The PDK used here is IHP SG13G2 with a modified .lib file: the timing, capacitance and power values were changed, while the .lef, .gds and wire RC files are unchanged. All results below are for the modified .lib, and differ from what the original PDK gives.

<file path="config.mk">
export PLATFORM = ihp-sg13g2
export DESIGN_NAME = count_arbiter_flat
export DESIGN_NICKNAME = d
export VERILOG_FILES = /design/src/rtl/count_arbiter_if.sv /design/src/rtl/count_arbiter.sv /design/src/flat_wrapper.sv
export SDC_FILE = /design/constraint.sdc
export NUM_CORES = 1
export LEC_CHECK = 0
export ABC_AREA = 1
export BUFFER_PORTS_ARGS = -buffer_cell sg13g2_buf_2
export CAP_MARGIN = 30
export CORE_MARGIN = 30
export CORE_UTILIZATION = 40
export DETAILED_ROUTE_END_ITERATION = 6
export LIB_FILES = /design/modified/sg13g2_stdcell_typ_1p20V_25C.lib
export PLACE_DENSITY_LB_ADDON = 0.08
export SYNTH_ARGS = -nofsm -noshare
export SYNTH_HDL_FRONTEND = slang
export SYNTH_SLANG_ARGS = --single-unit
</file>
<file path="constraint.sdc">
create_clock -name clk_i -period 2.85 [get_ports clk_i]
set_clock_uncertainty 0.1 [all_clocks]
set_input_delay 0 -clock clk_i [delete_from_list [all_inputs] [get_ports clk_i]]
set_output_delay 0 -clock clk_i [all_outputs]
set_load 0.05 [all_outputs]
</file>
<file path="src/rtl/count_arbiter_if.sv">
// count_arbiter_if: requester handshake plus shared counter connection for count_arbiter
interface count_arbiter_if #(
  parameter int NUM_REQ     = 4,
  parameter int COUNT_WIDTH = 8
);
  logic [NUM_REQ-1:0]     req;
  logic [NUM_REQ-1:0]     ack;
  logic [COUNT_WIDTH-1:0] value;
  logic                   wrap;
  logic                   busy;
  logic                   next;
  logic [COUNT_WIDTH-1:0] count;
  logic                   err;
  modport slave (input req, count, output ack, value, wrap, busy, next, err);
  modport master (output req, count, input ack, value, wrap, busy, next, err);
endinterface

</file>
<file path="src/rtl/count_arbiter.sv">
// count_arbiter: round-robin sharing of one edge-triggered event counter among requesters
module count_arbiter #(
  parameter int NUM_REQ     = 4,
  parameter int COUNT_WIDTH = 8
) (
  input logic            clk_i,
  input logic            rstn_i,
  count_arbiter_if.slave bus
);
  localparam int IW = $clog2(NUM_REQ);
  typedef enum logic [1:0] {IDLE, ISSUE, SETTLE} state_t;
  state_t                 state, state_n;
  logic [IW-1:0]          grant_idx, last, cand, win;
  logic                   found;
  logic [NUM_REQ-1:0]     elig, grant_oh, ack_q;
  logic [COUNT_WIDTH-1:0] expected_q, expected_n, value_q;
  logic                   wrap_q, busy_q, next_q, err_q;
  assign grant_oh   = NUM_REQ'(1) << grant_idx;
  assign expected_n = expected_q + COUNT_WIDTH'(1);
  assign elig       = bus.req & ~(state == SETTLE ? grant_oh : '0) & ~ack_q;
  // round-robin pick starting just after the last winner
  always_comb begin
    found = 1'b0;
    win   = '0;
    cand  = '0;
    for (int i = 1; i <= NUM_REQ; i++) begin
      cand = IW'((int'(last) + i) % NUM_REQ);
      if (!found && elig[cand]) begin
        found = 1'b1;
        win   = cand;
      end
    end
  end
  // ISSUE always lasts one cycle; IDLE and SETTLE both launch a new pulse when someone wins
  always_comb state_n = state == ISSUE ? SETTLE : (found ? ISSUE : IDLE);
  // state register
  always_ff @(posedge clk_i or negedge rstn_i) begin
    if (!rstn_i) state <= IDLE;
    else         state <= state_n;
  end
  // grant bookkeeping, registered outputs and the counter consistency check
  always_ff @(posedge clk_i or negedge rstn_i) begin
    if (!rstn_i) begin
      grant_idx  <= '0;
      last       <= IW'(NUM_REQ - 1);
      ack_q      <= '0;
      value_q    <= '0;
      wrap_q     <= 1'b0;
      busy_q     <= 1'b0;
      next_q     <= 1'b0;
      err_q      <= 1'b0;
      expected_q <= '0;
    end else begin
      if (state != ISSUE && found) begin
        grant_idx <= win;
        last      <= win;
      end
      next_q <= state_n == ISSUE;
      busy_q <= state_n != IDLE;
      ack_q  <= state == SETTLE ? grant_oh : '0;
      wrap_q <= state == SETTLE && bus.count == '0;
      if (state == SETTLE) begin
        value_q    <= bus.count;
        expected_q <= expected_n;
        if (bus.count != expected_n) err_q <= 1'b1;
      end
    end
  end
  assign bus.ack   = ack_q;
  assign bus.value = value_q;
  assign bus.wrap  = wrap_q;
  assign bus.busy  = busy_q;
  assign bus.next  = next_q;
  assign bus.err   = err_q;
endmodule

</file>
<file path="src/flat_wrapper.sv">
// flat-port wrapper written by rule: the top's interface ports become plain ports
module count_arbiter_flat 
#(
  parameter int NUM_REQ     = 4,
  parameter int COUNT_WIDTH = 8
)
  (clk_i, rstn_i, bus_req, bus_count, bus_ack, bus_value, bus_wrap, bus_busy, bus_next, bus_err);
  count_arbiter_if #(.NUM_REQ(NUM_REQ), .COUNT_WIDTH(COUNT_WIDTH)) bus_i ();
  input logic clk_i;
  input logic rstn_i;
  input wire logic [$bits(bus_i.req)-1:0] bus_req;
  input wire logic [$bits(bus_i.count)-1:0] bus_count;
  output wire logic [$bits(bus_i.ack)-1:0] bus_ack;
  output wire logic [$bits(bus_i.value)-1:0] bus_value;
  output wire logic [$bits(bus_i.wrap)-1:0] bus_wrap;
  output wire logic [$bits(bus_i.busy)-1:0] bus_busy;
  output wire logic [$bits(bus_i.next)-1:0] bus_next;
  output wire logic [$bits(bus_i.err)-1:0] bus_err;
  assign bus_i.req = bus_req;
  assign bus_i.count = bus_count;
  assign bus_ack = bus_i.ack;
  assign bus_value = bus_i.value;
  assign bus_wrap = bus_i.wrap;
  assign bus_busy = bus_i.busy;
  assign bus_next = bus_i.next;
  assign bus_err = bus_i.err;
  count_arbiter #(.NUM_REQ(NUM_REQ), .COUNT_WIDTH(COUNT_WIDTH)) u_core (.clk_i(clk_i), .rstn_i(rstn_i), .bus(bus_i));
endmodule
</file>
<file path="ihp-sg13g2_excerpts/config.mk">
# Some lines of ihp-sg13g2/config.mk
# The design's config.mk overrides what is set with ?=.
export DONT_USE_CELLS += \
sg13g2_lgcp_1 \
sg13g2_sighold \
sg13g2_slgcp_1 \
sg13g2_dfrbp_2
export IO_PLACER_V ?= Metal2
export IO_PLACER_H ?= Metal3
export CORE_MARGIN ?= 17.5
export PLACE_DENSITY ?= 0.65
export MIN_ROUTING_LAYER    ?= Metal2
export MAX_ROUTING_LAYER    ?= Metal5
</file>
<file path="ihp-sg13g2_excerpts/tech.lef">
# Some lines of ihp-sg13g2/lef/sg13g2_tech.lef
LAYER Metal2
  TYPE ROUTING ;
  DIRECTION VERTICAL ;
  PITCH 0.48 ;
  WIDTH 0.20 ;
END Metal2
LAYER Metal3
  TYPE ROUTING ;
  DIRECTION HORIZONTAL ;
  PITCH 0.42 ;
  WIDTH 0.20 ;
END Metal3
LAYER Metal4
  TYPE ROUTING ;
  DIRECTION VERTICAL ;
  PITCH 0.48 ;
  WIDTH 0.20 ;
END Metal4
LAYER Metal5
  TYPE ROUTING ;
  DIRECTION HORIZONTAL ;
  PITCH 0.42 ;
  WIDTH 0.20 ;
END Metal5
# Some lines of ihp-sg13g2/lef/sg13g2_stdcell.lef
SITE CoreSite
  CLASS CORE ;
  SIZE 0.48 BY 3.78 ;
END CoreSite
</file>
<file path="ihp-sg13g2_excerpts/setRC.tcl">
# Some lines of ihp-sg13g2/setRC.tcl
# kohm/um and pF/um, for estimates until the routed wires are extracted.
set_layer_rc -layer Metal2 -resistance 2.53519E-03 -capacitance 1.69121E-04
set_layer_rc -layer Metal3 -resistance 1.54329E-03 -capacitance 1.82832E-04
set_layer_rc -layer Metal4 -resistance 6.31424E-04 -capacitance 1.66454E-04
set_layer_rc -layer Metal5 -resistance 6.84051E-04 -capacitance 8.57431E-05
set_wire_rc -signal -resistance 2.07259E-03 -capacitance 1.73072E-04
set_wire_rc -clock -resistance 2.48603E-03 -capacitance 1.44812E-04
</file>
<file path="ihp-sg13g2_excerpts/modified/cells.lib">
/* Modified .lib (not the original IHP SG13G2 values) */
/* Excerpt of the modified library that the flow read. It holds, for a selection of cell families,
   the type with the most instances after synthesis (run 1). It also covers part of the worst setup
   path after layout (run 1). Delay tables are given for some arcs of that path, cut to the rows and
   columns near its slews and loads. Further tables are examples, with their first few index points
   only. Everything else is left out. */
/* /design/modified/sg13g2_stdcell_typ_1p20V_25C.lib (modified) */
library (sg13g2_stdcell_typ_1p20V_25C) {
  delay_model : table_lookup;
  capacitive_load_unit (1,pf);
  leakage_power_unit : "1pW";
  time_unit : "1ns";
  voltage_unit : "1V";
  nom_voltage : 1.2;
  power_lut_template (POWER_7x7ds1) {
    variable_1 : input_transition_time;
    variable_2 : total_output_net_capacitance;
  }
  lu_table_template (TIMING_DELAY_7x7ds1) {
    variable_1 : input_net_transition;
    variable_2 : total_output_net_capacitance;
  }
  power_lut_template (passive_POWER_7x1ds1) {
    variable_1 : input_transition_time;
  }
  cell (sg13g2_a21oi_1) {
    area : 9.072;
    cell_leakage_power : 73.2653;
    pin (Y) {
      direction : "output";
      function : "!((A1*A2)+B1)";
      timing () {
        related_pin : "A1";
        timing_sense : negative_unate;
        timing_type : combinational;
        cell_rise (TIMING_DELAY_7x7ds1) {
          index_1 ("0.0186, 0.0966, 0.174");
          index_2 ("0.001, 0.0234, 0.039");
          values ( \
            "0.032368, 0.123305, 0.185428", \
            "0.050127, 0.145702, 0.208117", \
            "0.0598483, 0.164532, 0.227741" \
          );
        }
      }
      internal_power () {
        related_pin : "B1";
        rise_power (POWER_7x7ds1) {
          index_1 ("0.0186, 0.0966");
          index_2 ("0.001, 0.0234");
          values ( \
            "0.00295441, 0.00354387", \
            "0.0028761, 0.00321601" \
          );
        }
      }
    }
    pin (A1) {
      direction : "input";
      capacitance : 0.00271253;
    }
    pin (A2) {
      direction : "input";
      capacitance : 0.00274454;
    }
    pin (B1) {
      direction : "input";
      capacitance : 0.00259046;
    }
  }
  cell (sg13g2_and3_1) {
    area : 12.7008;
    cell_leakage_power : 101.197;
    pin (X) {
      direction : "output";
      function : "(A*B*C)";
      timing () {
        related_pin : "B";
        timing_sense : positive_unate;
        timing_type : combinational;
        cell_rise (TIMING_DELAY_7x7ds1) {
          index_1 ("0.0186, 0.0966");
          index_2 ("0.001, 0.0234");
          values ( \
            "0.0971227, 0.171081", \
            "0.127185, 0.20185" \
          );
        }
      }
    }
    pin (A) {
      direction : "input";
      capacitance : 0.00276393;
    }
    pin (B) {
      direction : "input";
      capacitance : 0.00274071;
    }
    pin (C) {
      direction : "input";
      capacitance : 0.0027495;
    }
  }
  cell (sg13g2_buf_1) {
    area : 7.2576;
    cell_leakage_power : 120.246;
    pin (X) {
      direction : "output";
      function : "A";
      timing () {
        related_pin : "A";
        timing_sense : positive_unate;
        timing_type : combinational;
        cell_fall (TIMING_DELAY_7x7ds1) {
          index_1 ("0.0186, 0.0966, 0.174, 0.3294");
          index_2 ("0.0234, 0.039, 0.0648");
          values ( \
            "0.134864, 0.178468, 0.25021", \
            "0.17767, 0.221356, 0.293156", \
            "0.20433, 0.248152, 0.320144", \
            "0.243236, 0.28694, 0.359011" \
          );
        }
      }
    }
    pin (A) {
      direction : "input";
      capacitance : 0.00183335;
    }
  }
  cell (sg13g2_dfrbpq_1) {
    area : 48.9888;
    cell_leakage_power : 352.256;
    pin (Q) {
      direction : "output";
      function : "IQ";
      timing () {
        related_pin : "CLK";
        timing_sense : non_unate;
        timing_type : rising_edge;
        cell_fall (TIMING_DELAY_7x7ds1) {
          index_1 ("0.0186, 0.0966, 0.174");
          index_2 ("0.001, 0.0234");
          values ( \
            "0.182056, 0.246759", \
            "0.226435, 0.291287", \
            "0.256269, 0.321086" \
          );
        }
      }
    }
    pin (CLK) {
      direction : "input";
      capacitance : 0.00307434;
      internal_power () {
        rise_power (passive_POWER_7x1ds1) {
          index_1 ("0.0186, 0.0966, 0.174");
          values ( \
            "0.0111573, 0.0107671, 0.0107938" \
          );
        }
      }
    }
    pin (D) {
      direction : "input";
      capacitance : 0.00157578;
    }
    pin (RESET_B) {
      direction : "input";
      capacitance : 0.00564619;
    }
    ff (IQ,IQN) {
      clear : "RESET_B'";
      clocked_on : "CLK";
      next_state : "D";
    }
  }
  cell (sg13g2_dlygate4sd3_1) {
    area : 16.3296;
    pin (X) {
      direction : "output";
      function : "A";
      timing () {
        related_pin : "A";
        timing_sense : positive_unate;
        timing_type : combinational;
        cell_rise (TIMING_DELAY_7x7ds1) {
          index_1 ("0.0186, 0.0966, 0.174");
          index_2 ("0.001, 0.0234");
          values ( \
            "0.431314, 0.528694", \
            "0.482086, 0.579514", \
            "0.519593, 0.616916" \
          );
        }
      }
    }
    pin (A) {
      direction : "input";
      capacitance : 0.00121642;
    }
  }
  cell (sg13g2_inv_1) {
    area : 5.4432;
    cell_leakage_power : 72.4537;
    pin (Y) {
      direction : "output";
      function : "!(A)";
    }
    pin (A) {
      direction : "input";
      capacitance : 0.00301082;
    }
  }
  cell (sg13g2_inv_4) {
    area : 10.8864;
    pin (Y) {
      direction : "output";
      function : "!(A)";
      timing () {
        related_pin : "A";
        timing_sense : negative_unate;
        timing_type : combinational;
        cell_rise (TIMING_DELAY_7x7ds1) {
          index_1 ("0.0186, 0.0966");
          index_2 ("0.001, 0.0936");
          values ( \
            "0.0111957, 0.0565544", \
            "0.0208142, 0.0849721" \
          );
        }
      }
    }
    pin (A) {
      direction : "input";
      capacitance : 0.0117822;
    }
  }
  cell (sg13g2_mux2_1) {
    area : 18.144;
    cell_leakage_power : 162.584;
    pin (X) {
      direction : "output";
      function : "(!S*A0)+(S*A1)";
      timing () {
        related_pin : "A0";
        timing_sense : positive_unate;
        timing_type : combinational;
        cell_rise (TIMING_DELAY_7x7ds1) {
          index_1 ("0.0186, 0.0966");
          index_2 ("0.001, 0.0234");
          values ( \
            "0.0575442, 0.108982", \
            "0.0834113, 0.135091" \
          );
        }
      }
    }
    pin (A0) {
      direction : "input";
      capacitance : 0.00261372;
    }
    pin (A1) {
      direction : "input";
      capacitance : 0.00271153;
    }
    pin (S) {
      direction : "input";
      capacitance : 0.00474729;
    }
  }
  cell (sg13g2_nand2_1) {
    area : 7.2576;
    cell_leakage_power : 47.1224;
    pin (Y) {
      direction : "output";
      function : "!(A*B)";
    }
    pin (A) {
      direction : "input";
      capacitance : 0.00334768;
    }
    pin (B) {
      direction : "input";
      capacitance : 0.00345462;
    }
  }
  cell (sg13g2_nand2_2) {
    area : 10.8864;
    pin (Y) {
      direction : "output";
      function : "!(A*B)";
      timing () {
        related_pin : "A";
        timing_sense : negative_unate;
        timing_type : combinational;
        cell_fall (TIMING_DELAY_7x7ds1) {
          index_1 ("0.0186, 0.0966");
          index_2 ("0.001, 0.0468, 0.078");
          values ( \
            "0.0224848, 0.104074, 0.157938", \
            "0.039418, 0.137607, 0.192125" \
          );
        }
      }
    }
    pin (A) {
      direction : "input";
      capacitance : 0.00648628;
    }
    pin (B) {
      direction : "input";
      capacitance : 0.00662723;
    }
  }
  cell (sg13g2_nor2_1) {
    area : 7.2576;
    cell_leakage_power : 61.3634;
    pin (Y) {
      direction : "output";
      function : "!(A+B)";
      timing () {
        related_pin : "B";
        timing_sense : negative_unate;
        timing_type : combinational;
        cell_rise (TIMING_DELAY_7x7ds1) {
          index_1 ("0.0966, 0.174, 0.3294");
          index_2 ("0.001, 0.0234");
          values ( \
            "0.0402396, 0.1402", \
            "0.0487652, 0.16315", \
            "0.0604003, 0.203458" \
          );
        }
      }
      internal_power () {
        related_pin : "B";
        rise_power (POWER_7x7ds1) {
          index_1 ("0.0186, 0.0966, 0.174");
          index_2 ("0.001, 0.0234");
          values ( \
            "0.00304878, 0.00361903", \
            "0.00293493, 0.00327331", \
            "0.00314524, 0.00324312" \
          );
        }
      }
    }
    pin (A) {
      direction : "input";
      capacitance : 0.00282783;
    }
    pin (B) {
      direction : "input";
      capacitance : 0.00271473;
    }
  }
  cell (sg13g2_o21ai_1) {
    area : 9.072;
    cell_leakage_power : 81.0496;
    pin (Y) {
      direction : "output";
      function : "!((A1+A2)*B1)";
      timing () {
        related_pin : "A1";
        timing_sense : negative_unate;
        timing_type : combinational;
        cell_rise (TIMING_DELAY_7x7ds1) {
          index_1 ("0.0186, 0.0966");
          index_2 ("0.001, 0.0234");
          values ( \
            "0.0594889, 0.199028", \
            "0.08486, 0.227868" \
          );
        }
      }
    }
    pin (A1) {
      direction : "input";
      capacitance : 0.0030344;
    }
    pin (A2) {
      direction : "input";
      capacitance : 0.00300654;
    }
    pin (B1) {
      direction : "input";
      capacitance : 0.00288867;
    }
  }
  cell (sg13g2_xnor2_1) {
    area : 14.5152;
    cell_leakage_power : 198.662;
    pin (Y) {
      direction : "output";
      function : "!(A^B)";
      timing () {
        related_pin : "A";
        timing_sense : non_unate;
        timing_type : combinational;
        cell_rise (TIMING_DELAY_7x7ds1) {
          index_1 ("0.0186, 0.0966, 0.174");
          index_2 ("0.001, 0.0234");
          values ( \
            "0.0446048, 0.15286", \
            "0.067189, 0.179238", \
            "0.0812187, 0.202021" \
          );
        }
      }
    }
    pin (A) {
      direction : "input";
      capacitance : 0.00640884;
    }
    pin (B) {
      direction : "input";
      capacitance : 0.00580067;
    }
  }
}
</file>
The following results are with the modified .lib, not the original.
# [The excerpt's cells in the synthesized netlist (run 1)]
[synth_cells_by_type] cell_type="nor2_1" n=49 total_area_um2=355.6
[synth_cells_by_type] cell_type="dfrbpq_1" n=29 total_area_um2=1420.7
[synth_cells_by_type] cell_type="a21oi_1" n=26 total_area_um2=235.9
[synth_cells_by_type] cell_type="inv_1" n=25 total_area_um2=136.1
[synth_cells_by_type] cell_type="nand2_1" n=8 total_area_um2=58.1
[synth_cells_by_type] cell_type="xnor2_1" n=6 total_area_um2=87.1
[synth_cells_by_type] cell_type="nand2_2" n=3 total_area_um2=32.7
[synth_cells_by_type] cell_type="mux2_1" n=2 total_area_um2=36.3
[synth_cells_by_type] cell_type="buf_1" n=2 total_area_um2=14.5
[synth_cells_by_type] cell_type="and3_1" n=1 total_area_um2=12.7
[synth_cells_by_type] cell_type="inv_4" n=1 total_area_um2=10.9
[synth_cells_by_type] cell_type="o21ai_1" n=1 total_area_um2=9.1
[synth_cells_by_type] cell_type="types not in the excerpt (13)" n=43 total_area_um2=442.7
[synth_cells_by_type] cell_type="total" n=196 total_area_um2=2852.2

# [Worst setup path after layout (run 1), arc by arc]
# Extracted parasitics: loads include the wires, and delays are computed at the effective capacitance, not at the whole load.
[layout_launch] path_type="reg2reg" launch_clk_at_ns=0.2737
[layout_arcs] cell_type="dfrbpq_1" arc="CLK to Q" edge_in_out="rise to fall" wire_delay_in_ns=0.0000 input_slew_ns=0.0486 output_load_pF=0.0214 cell_delay_ns=0.2578
[layout_arcs] cell_type="inv_4" arc="A to Y" edge_in_out="fall to rise" wire_delay_in_ns=0.0003 input_slew_ns=0.0863 output_load_pF=0.0121 cell_delay_ns=0.0269
[layout_arcs] cell_type="nand2_2" arc="A to Y" edge_in_out="rise to fall" wire_delay_in_ns=0.0001 input_slew_ns=0.0209 output_load_pF=0.0169 cell_delay_ns=0.0514
[layout_arcs] cell_type="buf_1" arc="A to X" edge_in_out="fall to fall" wire_delay_in_ns=0.0001 input_slew_ns=0.0533 output_load_pF=0.0281 cell_delay_ns=0.1668
[layout_arcs] cell_type="buf_1" arc="A to X" edge_in_out="fall to fall" wire_delay_in_ns=0.0004 input_slew_ns=0.1163 output_load_pF=0.0380 cell_delay_ns=0.2251
[layout_arcs] cell_type="nor2_1" arc="B to Y" edge_in_out="fall to rise" wire_delay_in_ns=0.0004 input_slew_ns=0.1539 output_load_pF=0.0086 cell_delay_ns=0.0839
[layout_arcs] cell_type="and3_1" arc="B to X" edge_in_out="rise to rise" wire_delay_in_ns=0.0001 input_slew_ns=0.0727 output_load_pF=0.0033 cell_delay_ns=0.1257
[layout_arcs] cell_type="dlygate4sd3_1" arc="A to X" edge_in_out="rise to rise" wire_delay_in_ns=0.0000 input_slew_ns=0.0358 output_load_pF=0.0030 cell_delay_ns=0.4512
[layout_capture] t_arrival_ns=1.6639 required_time_ns=2.8862 setup_slack_ns=1.2223

The following results are with the modified .lib, not the original.
==> results.yml, run 1 <==
layout:
  multi_input_comb_area_um2: 1225
  fillers: 405
  layout-drive-gt1-share: 0.2024
  antenna_cells: 0
  regArea_um2: 1421
  instances_no_fill: 252
  postLayoutCellArea_um2: 3466
  nets: 265
  syn_to_final_growth_pct: 21.50
clocking:
  numCtsBuffers: 9
  root_buffer: "buf_4"
  clk_latency_ps: 270
  clk_pin_slew_ps: 50
  cts_tree: "built"
  cts_buffer_depth: 2
  cts_htree_levels: 3
  cts_sinks: 29
floorplanning:
  die_y_um: 144.4
  start_util: 0.4083
  pin_count: 30
  core_area_um2: 6985
  fp.dieArea_um2: 20860
  rows: 22
  die_w_um: 144.4
  nWellTaps: 0
global_route:
  grt_first_pass_wirelength_um: 8452
  track_usage: 0.03621
  grt_pass1_vias: 1335
  antenna_found_initial: 0
  gr-total-overflow: 0
  grt_max_degree: 9
routing:
  drc: 0
  dr.first_iter.drc_count: 66
  wl_per_cell_um: 21.60
  vias: 1358
  vias_per_cell: 5.389
  dr.pass1.iters: 4
  totalWireLength_um: 5444
  ant_nets: 0
setup_path:
  cp.buffers_inverters: 4
  worst-r2r-cell-count: 7
  critPathTopFamily: "buffers and inverters"
  setup.worst_path.start: "u_core.state[0]"
  endpoint_kind: "flop"
  crit_chain: "inv_4 > nand2_2 > buf_1 > buf_1 > nor2_1 > and3_1 > dlygate4sd3_1"
  path_common_cell: "buf_1"
  rrSetupSlack_ps: 1220
  critical_path.max_fanout: 7
  worstSetupEndpoint: "u_core.bus.wrap"
  arrival_ps: 1660
  critPathLaunchType: "flop"
  cp_slowest_stage_delay_ps: 450
  worstPathRequired_ps: 2890
  crit_slowest_cell: "dlygate4sd3_1"
  worstSetupPathType: "flop to flop"
  critical_path_depth: 7
  rr_endpoint: "u_core.bus.wrap"
  rr_startpoint: "u_core.state[0]"
logic_synthesis:
  yosysSeqAreaShare: 0.4981
  synth_top_area_share: 0.4981
  synth_ff_type: "dfrbpq_1"
  yosysTopAreaCell: "dfrbpq_1"
  ys_types: 25
  avgSynthCellArea_um2: 14.55
  synthCells: 196
  syn-num-nets: 210
  synth_area_um2: 2852
  yosys-top-cells-area: "dfrbpq_1 50%, nor2_1 12%, a21oi_1 8.3%, nor3_1 5.1%, inv_1 4.8%"
  ys_warn_count: 1
  netlist_top_cells_count: "49 x nor2_1, 29 x dfrbpq_1, 26 x a21oi_1"
  yosysMostFrequentCell: "nor2_1"
  synth-seq-cells: 29
pwr:
  p_seq_frac: 0.455
  clkPwrFrac: 0.119
  internal_power_mw: 1.222
  p_total_mw: 1.873
  switching_share: 0.3476
  ir_drop_mv: 2.838
  p_sw_uw: 651.0
  power_density_nw_per_um2: 540.4
  leakage_nw: 162.4
  pwr-share-comb: 0.427
sta:
  slew_violations: 0
  fin_ws_ps: 1222
  setup_viol: 0
  min_period_ps: 1628
  rsz0062_at_grt: "no"
  tightest_slew_ps: 303.0
  period_share: 0.5711
  final.setup.tns_ps: 0
  max_freq_mhz: 614.4
  slew_headroom: 0.8792
  hold_viol: 0
  drv_fanout: 0
job:
  maxCapViolations: 0
status:
  status: "complete, no violations"
placed_design:
  gp_congestion: 0.4993
  port_buffers: 29
  dpl-instance-area_um2: 3128
  dp_slack_ps: 1631
  dpl.cell_count: 230
  dp_hpwl_um: 4383
hold_path:
  hold_class: "primary input to flop"
-- layer usage --
| metal | GRT usage | wire (µm) |
|---|---|---|
| Metal2 | 0.1021 | 3378 |
| Metal4 | 0 | 64 |
| Metal5 | 0 | 0 |
| Metal3 | 0.04895 | 2001 |
-- final cells by class --
type | count | share of cell area
multi-input cells | 136 | 0.3534
repair buffers | 48 | 0.1419
flip-flops and latches | 29 | 0.4099
clock buffers | 12 | 0.05026
inverters | 27 | 0.04450
-- flip-flops by register name, indices dropped and copies added, names as in the netlist --
register           cells
u_core.bus.busy        1
u_core.bus.ack         4
u_core.state           2
u_core.expected_q      8
u_core.bus.value       8
u_core.last            2
u_core.grant_idx       2
u_core.bus.err         1
u_core.bus.wrap        1
-- power groups by stage --
stage / combinational [mW] / clock (mW) / sequential, mW
4_1_cts: 0.806 / 0.232 / 0.851
2_1_floorplan: 0.543 / 0 / 0.942
3_5_place_dp: 0.794 / 0 / 0.860
3_3_place_gp: 0.780 / 0 / 0.856
6_report: 0.799 / 0.222 / 0.851
5_1_grt: 0.887 / 0.248 / 0.861
-- kinds of logic (layout without fill, tap and decap cells) --
kind of cell / after synthesis / after routing / share of synthesized area
buffers and inverters: 31 / 87 / 0.07252
multiplexers: 2 / 2 / 0.01272
flip-flops: 29 / 29 / 0.4981
XOR/XNOR: 7 / 7 / 0.03562
AND/OR/NAND/NOR: 99 / 99 / 0.2901
AO/OA/AOI/OAI: 28 / 28 / 0.09097
-- metrics by stage --
step           hold slack (ps)  utilization
2_1_floorplan           -17.39            -
3_3_place_gp             85.79       0.4478
3_5_place_dp             89.28       0.4478
4_1_cts                  21.96       0.4961
5_1_grt                  46.32       0.4961
6_report                 48.06       0.4961
-- cells in the final DEF (no fill, tap or decap), drive strengths merged --
master        n
nand2        11
nand2b        5
buf          50
xor2          1
dfrbpq       29
xnor2         6
and3          1
nor4          2
a21oi        27
nor2         52
mux2          2
o21ai         1
dlygate4sd3  10
nor2b         6
inv          27
nand3         3
nor3         17
nand3b        2
-- worst min path at each step --
stage,from,to,slack [ps],depth (start not counted)
after floorplan,bus_count[5],u_core.bus.value[5],-20,2
after global placement,bus_count[5],u_core.bus.value[5],90,3
after detailed placement,bus_count[3],u_core.bus.value[3],90,3
after CTS,bus_req[1],u_core.state[0],20,7
after global routing,bus_req[1],u_core.state[0],50,7
final,bus_req[1],u_core.state[0],50,7
-- worst reg2reg max path: cells and delay by family (launching register included) --
kind | cells | stage delay (ps)
simple gates | 3 | 260
buf+inv | 4 | 880
flops | 1 | 260
-- timing repair --
| action | 4_1_cts | 5_1_grt |
|---|---|---|
| hold buffers | 10 | 0 |
| hold endpoints to repair | 15 | 0 |
| gates resized for setup | 0 | 0 |
| setup buffers | 0 | 0 |
Note: power is estimated with default switching activity, not from simulation.
==> run 2: changes to the inputs <==
--- a/config.mk
+++ b/config.mk
@@ -5,7 +5,7 @@
 export SDC_FILE = /design/constraint.sdc
 export NUM_CORES = 1
 export LEC_CHECK = 0
-export ABC_AREA = 1
+export ABC_AREA = 0
 export BUFFER_PORTS_ARGS = -buffer_cell sg13g2_buf_2
 export CAP_MARGIN = 30
 export CORE_MARGIN = 30
==> constraint.sdc (replaced) <==
create_clock -name clk_i -period 1.3 [get_ports clk_i]
set_clock_uncertainty 0.1 [all_clocks]
set_input_delay 0 -clock clk_i [delete_from_list [all_inputs] [get_ports clk_i]]
set_output_delay 0 -clock clk_i [all_outputs]
set_load 0.05 [all_outputs]
The following results are with the modified .lib, not the original.
==> results.yml, run 2 <==
status:
  status: "complete, no violations"
clocking:
  cts_buffer_depth: 2
  cts_tree: "built"
  numCtsBuffers: 9
  clk_pin_slew_ps: 50
  cts_sinks: 29
  clk_latency_ps: 280
  root_buffer: "buf_4"
  cts_post_setup_buffers_inserted: 0
  cts_htree_levels: 3
sta:
  rsz0062_at_grt: "no"
  fin_ws_ps: 111.9
  min_period_ps: 1188
  drv_fanout: 0
  slew_headroom: 0.9106
  hold_viol: 0
  max_freq_mhz: 841.7
  period_share: 0.9139
  setup_viol: 0
  slew_violations: 0
  final.setup.tns_ps: 0
  tightest_slew_ps: 224.1
pwr:
  ir_drop_mv: 7.680
  power_density_nw_per_um2: 1088
  p_total_mw: 3.596
  leakage_nw: 143.4
logic_synthesis:
  avgSynthCellArea_um2: 18.87
  syn-num-nets: 152
  yosys-top-cells-area: "dfrbpq_1 55%, mux2_1 7.7%, xnor2_1 5.0%, xor2_1 2.8%, a21oi_1 2.4%"
  yosysTopAreaCell: "dfrbpq_1"
  ys_types: 27
  synth_area_um2: 2604
  synth_ff_type: "dfrbpq_1"
  synthCells: 138
  yosysSeqAreaShare: 0.5457
  ys_warn_count: 1
  synth_top_area_share: 0.5457
  synth-seq-cells: 29
  netlist_top_cells_count: "29 x dfrbpq_1, 11 x mux2_1, 9 x xnor2_1"
  yosysMostFrequentCell: "dfrbpq_1"
floorplanning:
  die_w_um: 140.7
  rows: 21
  die_y_um: 140.7
  nWellTaps: 0
  pin_count: 30
  core_area_um2: 6363
  start_util: 0.4092
  fp.dieArea_um2: 19790
routing:
  wl_per_cell_um: 24.94
  drc: 0
  vias: 1172
  wl_metal3_um: 2233
  vias_per_cell: 5.831
  metal4_length_um: 78
  totalWireLength_um: 5012
  dr.pass1.iters: 4
  wl_metal2_um: 2701
  dr.first_iter.drc_count: 56
  ant_nets: 0
layout:
  syn_to_final_growth_pct: 26.90
  nets: 214
  antenna_cells: 0
  postLayoutCellArea_um2: 3304
  layout-drive-gt1-share: 0.2139
  fillers: 372
  instances_no_fill: 201
  mostFrequentLayoutCells: "29 x buf_2, 29 x dfrbpq_1, 13 x dlygate4sd3_1, 13 x buf_1, 12 x buf_4"
job:
  maxCapViolations: 0
setup_path:
  arrival_ps: 1240
  worstSetupPathType: "flop to flop"
  critPathLaunchType: "flop"
  worstPathRequired_ps: 1350
  critical_path.max_fanout: 5
  endpoint_kind: "flop"
global_route:
  track_usage: 0.03681
  grt_pass1_vias: 1237
  antenna_found_initial: 0
  gr-total-overflow: 0
  grt_first_pass_wirelength_um: 7740
  grt_max_degree: 9
placed_design:
  dpl.cell_count: 176
  port_buffers: 29
  dpl-instance-area_um2: 2914
  gp_congestion: 0.5472
  dp_slack_ps: 102.0
  dp_hpwl_um: 3961
hold_path:
  hold_class: "flop to flop"
[run 2: cell count changes after synthesis, sizes merged, moves of 4 or more]
cell,previous run,this run
a21oi,27,7
and2,0,6
inv,27,8
mux2,2,11
nand2,11,7
nor2,52,7
nor3,17,3
o21ai,1,6
xor2,1,5
[run 2: cells by family after synthesis]
logic type,share of synthesized area
AND/OR/NAND/NOR,0.1812
flip-flops,0.5457
buffers and inverters,0.03484
multiplexers,0.07666
XOR/XNOR,0.07805
AO/OA/AOI/OAI,0.08358
[run 2: power breakdown]
part	total [mW]	internal (mW)	switching, mW
registers	1.83	1.68	0.151
clock network	0.492	0.271	0.221
logic	1.28	0.546	0.729
total	3.60	2.50	1.10
[run 2: worst paths after layout]
check,slack [ps],cells past startpoint,to,startpoint
setup reg to reg,110,6,u_core.last[0],u_core.grant_idx[1]
max in group asynchronous,460,3,u_core.bus.value[4],rstn_i
hold / removal,230,1,u_core.bus.value[7],u_core.bus.value[7]
setup / recovery,110,6,u_core.last[0],u_core.grant_idx[1]
hold reg to reg,230,1,u_core.bus.value[7],u_core.bus.value[7]
min in group asynchronous,320,2,u_core.bus.busy,rstn_i
[run 2: through the flow]
step                      hold WS, ps  utilization
after floorplan                 12.93            -
after global placement          118.2       0.4579
after detailed placement        117.2       0.4579
after CTS                       231.7       0.5187
after global routing            242.7       0.5192
final                           226.7       0.5192
[run 2: worst max-delay path, stage by stage, from the launching register on]
cell and delay [ps]:
dfrbpq_1 280, nor2b_1 120, a21oi_1 70, nor4_1 190, or2_1 180, nand2_1 60, and2_1 70
[run 2: final cells by class]
cell class | count | area, µm² | area share
Sequential cell | 29 | 1421 | 0.4300
Multi-Input combinational cell | 97 | 1096 | 0.3317
Timing Repair Buffer | 55 | 569.7 | 0.1724
Clock buffer | 12 | 174.2 | 0.05272
Inverter | 8 | 43.55 | 0.01318
[run 2: per-layer routing]
layer | GRT usage | part of all wire
Metal3 | 0.05979 | 0.45
Metal4 | 0 | 0.016
Metal5 | 0 | 0
Metal2 | 0.09066 | 0.54
[run 2: repair_timing]
item | CTS | global route
hold endpoints to repair | 16 | 0
gates resized for setup | 0 | 1
hold buffers | 13 | 0
endpoints found under the setup margin | 0 | 2
==> run 3: changes to the inputs <==
--- a/config.mk
+++ b/config.mk
@@ -9,7 +9,7 @@
 export BUFFER_PORTS_ARGS = -buffer_cell sg13g2_buf_2
 export CAP_MARGIN = 30
 export CORE_MARGIN = 30
-export CORE_UTILIZATION = 40
+export CORE_UTILIZATION = 49
 export DETAILED_ROUTE_END_ITERATION = 6
 export LIB_FILES = /design/modified/sg13g2_stdcell_typ_1p20V_25C.lib
 export PLACE_DENSITY_LB_ADDON = 0.08
The following results are with the modified .lib, not the original.
==> results.yml, run 3 (synthesis gave the netlist of run 2 again) <==
status:
  status: "complete, no violations"
global_route:
  track_usage: 0.04303
  grt_pass1_vias: 1247
  gr-usage-metal4: 0.002084
  grt_max_degree: 9
  grt.busiest_layer: "Metal2"
  grt_first_pass_wirelength_um: 8208
  grt.metal3_usage: 0.06434
  antenna_found_initial: 0
  grt_use_metal2: 0.1115
  gr-total-overflow: 0
setup_path:
  crit_chain: "nor2b_1 > a21oi_1 > nor4_1 > or2_1 > nand2_1 > and2_1"
  critPathLaunchType: "flop"
  arrival_ps: 1280
  worstSetupPathType: "flop to flop"
  critical_path.max_fanout: 5
  cp_slowest_stage_delay_ps: 280
  crit_slowest_cell: "dfrbpq_1"
  endpoint_kind: "flop"
  worstPathRequired_ps: 1340
layout:
  regArea_um2: 1421
  fillers: 263
  layout-drive-gt1-share: 0.2079
  multi_input_comb_area_um2: 1092
  antenna_cells: 0
  nets: 215
  mostFrequentLayoutCells: "29 x buf_2, 29 x dfrbpq_1, 14 x buf_1"
  syn_to_final_growth_pct: 27.04
floorplanning:
  fp.dieArea_um2: 17660
  pin_count: 30
  start_util: 0.5002
  nWellTaps: 0
  core_area_um2: 5206
  rows: 19
  die_w_um: 132.9
  die_y_um: 132.9
routing:
  vias: 1211
  dr.first_iter.drc_count: 53
  vias_per_cell: 5.995
  dr.pass1.iters: 4
  ant_nets: 0
  wl_metal2_um: 2865
  wl_per_cell_um: 26.38
  metal4_length_um: 221
  wl_metal3_um: 2241
  drc: 0
  totalWireLength_um: 5328
sta:
  max_freq_mhz: 809.2
  hold_viol: 0
  tightest_slew_ps: 270.0
  period_share: 0.9506
  drv_fanout: 0
  min_period_ps: 1236
  setup_viol: 0
  slew_violations: 0
  final.setup.tns_ps: 0
  rsz0062_at_grt: "no"
  slew_headroom: 0.8923
placed_design:
  port_buffers: 29
  gp_congestion: 0.5357
  dp_hpwl_um: 4058
hold_path:
  hold_class: "flop to flop"
clocking:
  clk_latency_ps: 270
  cts_post_setup_buffers_inserted: 0
  clk_pin_slew_ps: 50
  cts_buffer_depth: 2
  cts_htree_levels: 3
  root_buffer: "buf_4"
  numCtsBuffers: 9
  cts_resized: 0
  cts_sinks: 29
  cts_tree: "built"
pwr:
  power_density_nw_per_um2: 1091
  ir_drop_mv: 9.144
  p_total_mw: 3.609
  leakage_nw: 99.66
job:
  maxCapViolations: 0
run 3: cell types whose count changed in the layout (fill, tap and decap cells not counted):
cell / delta
buf_1: +1
nor2b_1: +1
nor2b_2: -1
run 3: final timing paths:
kind	startpoint	to	slack (ps)	depth (start not counted)
min reg2reg	u_core.bus.value[3]	u_core.bus.value[3]	230	1
max	u_core.grant_idx[1]	u_core.last[0]	60	6
max in group asynchronous	rstn_i	u_core.bus.value[0]	370	3
min in group asynchronous	rstn_i	u_core.last[1]	350	2
min	u_core.bus.value[3]	u_core.bus.value[3]	230	1
max reg2reg	u_core.grant_idx[1]	u_core.last[0]	60	6
run 3: worst max-delay path, delay by kind of cell (launching register included):
family | cells | cell delay, ps
flops | 1 | 280
simple gates | 5 | 640
compound gates | 1 | 80
run 3: stage by stage:
stage               hold WS (ps)  setup WS [ps]  std cells  instance area, µm²    util
global route               238.1          14.48        202                3308  0.6354
detailed placement         116.8          98.23        177                2921  0.5612
global placement           116.9          115.5        177                2921  0.5612
floorplan                  12.93          50.49        138                2604       -
CTS                        232.0          85.17        202                3308  0.6354
finish                     226.1          64.19        202                3308  0.6354
run 3: cell type report:
cell class,count,area share
clock buffers,12,0.05266
multi-input cells,97,0.3302
repair buffers,56,0.1744
inverters,8,0.01317
flip-flops and latches,29,0.4295
run 3: metal layers:
layer   vias to the layer above  share of wire
Metal5                        -              0
Metal3                       44           0.42
Metal2                      540           0.54
Metal4                        0          0.041
Metal1                      627              -
run 3: power breakdown:
part           switching, mW  internal [mW]
clock network          0.225          0.271
logic                  0.740          0.539
registers              0.156           1.68
total                   1.12           2.49
run 3: what timing repair did:
action                                 CTS  global route
setup endpoints to repair                0             0
endpoints found under the hold margin   16             0
hold buffers                            13             0
